==> src/rtl/mem_copy_engine.sv <==
// Block copy initiator for a single-port memory with combinational read data.
// Moves LENGTH words from src to dst in ascending order, one word per two cycles.
//
// state | meaning
// IDLE  | waiting for start; busy low
// READ  | addr = source pointer; read data captured at the edge
// WRITE | addr = destination pointer; write strobe high with the captured word
// DONE  | one-cycle completion pulse; busy still high
module mem_copy_engine #(
    parameter int ADDR_WIDTH = 12,
    parameter int DATA_WIDTH = 36
) (
    input  logic                  clk,
    input  logic                  reset,
    input  logic                  start,
    input  logic [ADDR_WIDTH-1:0] src_addr,
    input  logic [ADDR_WIDTH-1:0] dst_addr,
    input  logic [ADDR_WIDTH:0]   length,
    output logic                  busy,
    output logic                  done,
    output logic [ADDR_WIDTH:0]   words_copied,
    output logic [ADDR_WIDTH-1:0] addr,
    output logic                  write_enable,
    output logic [DATA_WIDTH-1:0] write_data,
    input  logic [DATA_WIDTH-1:0] read_data
);

    typedef enum logic [1:0] {
        IDLE  = 2'd0,
        READ  = 2'd1,
        WRITE = 2'd2,
        DONE  = 2'd3
    } state_t;

    state_t                state;
    logic [ADDR_WIDTH-1:0] src_ptr;
    logic [ADDR_WIDTH-1:0] dst_ptr;
    logic [ADDR_WIDTH:0]   remaining;

    // write_data doubles as the data latch: it is loaded in READ and held through WRITE.
    always_ff @(posedge clk or posedge reset) begin
        if (reset) begin
            state        <= IDLE;
            src_ptr      <= '0;
            dst_ptr      <= '0;
            remaining    <= '0;
            busy         <= 1'b0;
            done         <= 1'b0;
            words_copied <= '0;
            addr         <= '0;
            write_enable <= 1'b0;
            write_data   <= '0;
        end else begin
            case (state)
                IDLE: begin
                    write_enable <= 1'b0;
                    done         <= 1'b0;
                    if (start) begin
                        src_ptr      <= src_addr;
                        dst_ptr      <= dst_addr;
                        remaining    <= length;
                        words_copied <= '0;
                        busy         <= 1'b1;
                        if (length == '0) begin
                            state <= DONE;
                            done  <= 1'b1;
                        end else begin
                            state <= READ;
                            addr  <= src_addr;
                        end
                    end
                end
                READ: begin
                    write_data   <= read_data;
                    addr         <= dst_ptr;
                    write_enable <= 1'b1;
                    state        <= WRITE;
                end
                WRITE: begin
                    write_enable <= 1'b0;
                    src_ptr      <= src_ptr + ADDR_WIDTH'(1);
                    dst_ptr      <= dst_ptr + ADDR_WIDTH'(1);
                    remaining    <= remaining - (ADDR_WIDTH + 1)'(1);
                    words_copied <= words_copied + (ADDR_WIDTH + 1)'(1);
                    if (remaining == (ADDR_WIDTH + 1)'(1)) begin
                        state <= DONE;
                        done  <= 1'b1;
                    end else begin
                        state <= READ;
                        addr  <= src_ptr + ADDR_WIDTH'(1);
                    end
                end
                DONE: begin
                    done         <= 1'b0;
                    busy         <= 1'b0;
                    write_enable <= 1'b0;
                    state        <= IDLE;
                end
                default: begin
                    state        <= IDLE;
                    busy         <= 1'b0;
                    done         <= 1'b0;
                    write_enable <= 1'b0;
                end
            endcase
        end
    end

endmodule

==> config.mk <==
export PLATFORM = asap7
export DESIGN_NAME = mem_copy_engine
export DESIGN_NICKNAME = d
export VERILOG_FILES = /design/src/rtl/mem_copy_engine.sv
export SDC_FILE = /design/constraint.sdc
export NUM_CORES = 1
export LEC_CHECK = 0
export BUFFER_PORTS_ARGS = -buffer_cell BUFx2_ASAP7_75t_R
export CAP_MARGIN = 0
export CORE_UTILIZATION = 30
export CORNER = WC
export DETAILED_ROUTE_END_ITERATION = 6
export PLACE_DENSITY = 0.6
export RECOVER_POWER = 100
export SLEW_MARGIN = 10
export SYNTH_ARGS = -nofsm -noshare
export SYNTH_HDL_FRONTEND = slang
export SYNTH_SLANG_ARGS = --single-unit
export TNS_END_PERCENT = 100
==> constraint.sdc <==
# times in ps, capacitances in fF
create_clock -name clk -period 795 [get_ports clk]
set_input_delay 198.75 -clock clk [delete_from_list [all_inputs] [get_ports clk]]
set_output_delay 198.75 -clock clk [all_outputs]
set_load 1 [all_outputs]
==> metrics.md <==
| Metric | Value |
|---|---|
| Commonest non-fill, non-tap cells in the layout | `149 x BUFx2, 103 x DFFASRHQNx1, 103 x TIEHIx1, 99 x INVx1, 61 x OA21x2` |
| Clock buffer depth | `2` |
| Proportion of layout cells with a drive suffix above 1 | `32.0%` |
| I/O pin total | `140` |
| Setup TNS | `0 ps` |
| Share of power burned in the clock network | `9.3%` |
| Req. time, crit path | `923 ps` |
| Clock latency on the worst-skew pair | `101 ps` |
| Arr. time, crit path | `761 ps` |
| Syn avg cell area | `0.135 µm²` |
| Count of final setup violators | `0` |
| Switching Fraction | `40.6%` |
| Worst vdd ir | `1.47 mV` |
| Congestion Overflow GR | `0` |
| Synth cell types | `35` |
| Worst Tran Pin Value | `704 ps` |
| Reg clk slew, reported paths | `44 ps` |
| Filler instances | `1476` |
| Vias in the first global route | `6087` |
| Post-CTS setup buffer count | `0` |
| Worst clock skew | `9.16 ps` |
| Category of the most critical setup path | `in2async` |
| Leading register cell type out of synthesis | `DFFASRHQNx1` |
| NetSw | `272 µW` |
| TritonCTS clock tree | `done` |
| Root Buffer | `BUFx4` |
| Fin. Hold Viols | `0` |
| Reg power frac | `36.6%` |
| GP Congestion | `0.534` |
| Part of the cycle the worst path needs | `79.5%` |
| Wire per inst | `2.21 µm` |
| Fmax | `1.58 GHz` |
| M3 routed WL | `957 µm` |
| Kind of end point of the critical path | `async pin` |
| Max_slew headroom | `-120%` |
| Die height | `19.1 µm` |
| Vias/cell | `7.08` |
| Initial Utilization | `30.4%` |
| Minimum clock period | `632 ps` |
| Nature of the critical path startpoint | `input port` |
| Max cap viols | `1` |
| M4 routed WL | `273 µm` |
| Vias post-DR | `7019` |
| Register bit total from synthesis | `103` |
| Hold Crit Class | `reg2reg` |
| First-pass GRT wire length | `3290 µm` |
| Area grow syn2layout | `19.2%` |
| Internal power | `398 µW` |
| Die area | `366 µm²` |
| Combinational fraction of design power | `54.1%` |
| Initial DRC count | `165` |
| CTS Buf Count | `9` |
| Die width | `19.1 µm` |
| Most common cell after layout, fill and taps aside | `BUFx2` |
| DR DRC count | `0` |
| Delay-heaviest family, CP | `buffers and inverters` |
| Worst slack at placement | `189 ps` |
| Largest net degree at the start of global routing | `67` |
| Final worst setup slack | `163 ps` |
| Cells after synthesis | `651` |
| Post-Route WL | `2190 µm` |
| CP Buf/Inv Count | `3` |
| Slew Limit Fails | `146` |
| Drt first pass iters | `3` |
| Post-synth ARST share | `100%` |
| Worst Path Max Fanout | `53` |
| Routed Antenna Nets | `0` |
| Ant diodes | `0` |
| GRT Overall Usage | `7.09%` |
| Post-detail-place hpwl | `1570 µm` |
| Failing checks | `max-capacitance violations, max-slew violations` |
| H-tree Lvls | `3` |
| CTS Sinks | `103` |
| Resized Gates After CTS | `0` |
| Crit-path slowest cell | `INVx1` |
| Leak | `0.942 µW` |
| Std-Cell Rows | `63` |
| Largest stage delay, worst path | `296 ps` |
| Yosys warnings | `1` |
| Register area share after synthesis | `44.3%` |
| Finished Cell Area | `105 µm²` |
| CP Cell Sequence | `BUFx2, INVx1, BUFx5` |
| Post-DP Area | `104 µm²` |
| Hold Buf Count CTS | `0` |
| Status | `complete, but fails checks` |
| P per Cell Area | `6390 nW/µm²` |
| Unrepaired setup endpoints after global routing | `no` |
| Wl on M2 | `886 µm` |
| Fin nets | `937` |
| Cell Area, Synth | `88.1 µm²` |
| Core area | `290 µm²` |
| Port Buf Inserts | `139` |
[stage by stage]
step                util, %  hold WS [ps]  std cells  power, µW
floorplan                 -          80.7        753        541
global placement       35.7          85.2        976        609
detailed placement     35.7          87.3        976        611
CTS                    36.2          86.4        991        672
global route           36.2          87.9        991        699
finish                 36.2          85.9        991        671
[final cells by class]
class                           count  area (µm²)  share of cell area (%)
Timing Repair Buffer              151        11.1                    10.6
Inverter                          100        4.42                    4.21
Clock buffer                        9       0.919                   0.874
Tie cell                          103        4.51                    4.29
Clock inverter                      6       0.758                   0.722
Sequential cell                   103        39.0                    37.2
Multi-Input combinational cell    393        40.6                    38.7
Tap cell                          126        3.67                    3.50
[path summary, 6_finish.rpt]
check	from	end	slack, ps	cells past startpoint
setup / recovery	reset	words_copied[11]	163	3
hold / removal	addr[0]	addr[0]	86	1
setup reg to reg	state[0]	words_copied[11]	165	5
hold reg to reg	addr[0]	addr[0]	86	1
max in group clk	state[0]	words_copied[11]	165	5
min in group asynchronous	reset	write_data[8]	289	2
[logic make-up (layout without fill, tap and decap cells)]
family | count (synthesis) | count (layout) | synth area share (%)
compound gates | 223 | 223 | 28.0
xor+xnor | 6 | 6 | 1.09
buf+inv | 154 | 266 | 9.58
flops | 103 | 103 | 44.3
other cells | 1 | 103 | 0.0496
simple gates | 164 | 164 | 16.9
[power groups by stage]
stage | combinational, µW | sequential, µW | clock (µW)
after floorplan | 305 | 236 | 0
after global placement | 360 | 249 | 0
after detailed placement | 362 | 249 | 0
after CTS | 363 | 245 | 63.6
after global routing | 383 | 249 | 67.2
final | 363 | 245 | 62.5
[Yosys cell counts, types with 4 or more instances]
cell           n  area share, %
AND2x2        12            1.2
AND3x1        24            2.4
AND4x1         9            1.0
AO21x1        56            5.6
AO221x1        4           0.66
AO22x1        13            1.9
AO32x1        11            1.5
AOI21x1       15            2.0
BUFx2         50            4.1
DFFASRHQNx1  103             44
INVx1         99            4.9
NAND2x1       21            2.1
NOR2x1        15            1.5
OA211x2       15            2.0
OA21x2        61            7.1
OAI21x1       29            3.8
OAI22x1        9            1.5
OR2x2          8           0.79
OR3x1         55            5.5
OR4x1          9            1.0
OR5x1          5           0.66
XNOR2x2        4           0.73
[metal layers]
metal  global-route usage (%)  vias to the layer above  share of wire, %
M7                          0                        -                 0
M6                          0                        0                 0
M5                       1.87                        0               3.2
M4                       2.82                       61                12
M3                       12.8                      467                44
M2                       17.5                     3924                40
M1                          -                     2567                 -
[flip-flops by register name (all words and copies together) (netlist names)]
| signal | count |
|---|---|
| addr | 12 |
| busy | 1 |
| done | 1 |
| dst_ptr | 12 |
| remaining | 13 |
| src_ptr | 12 |
| state | 2 |
| words_copied | 13 |
| write_data | 36 |
| write_enable | 1 |
No activity file was read; power rests on OpenSTA's default activity.
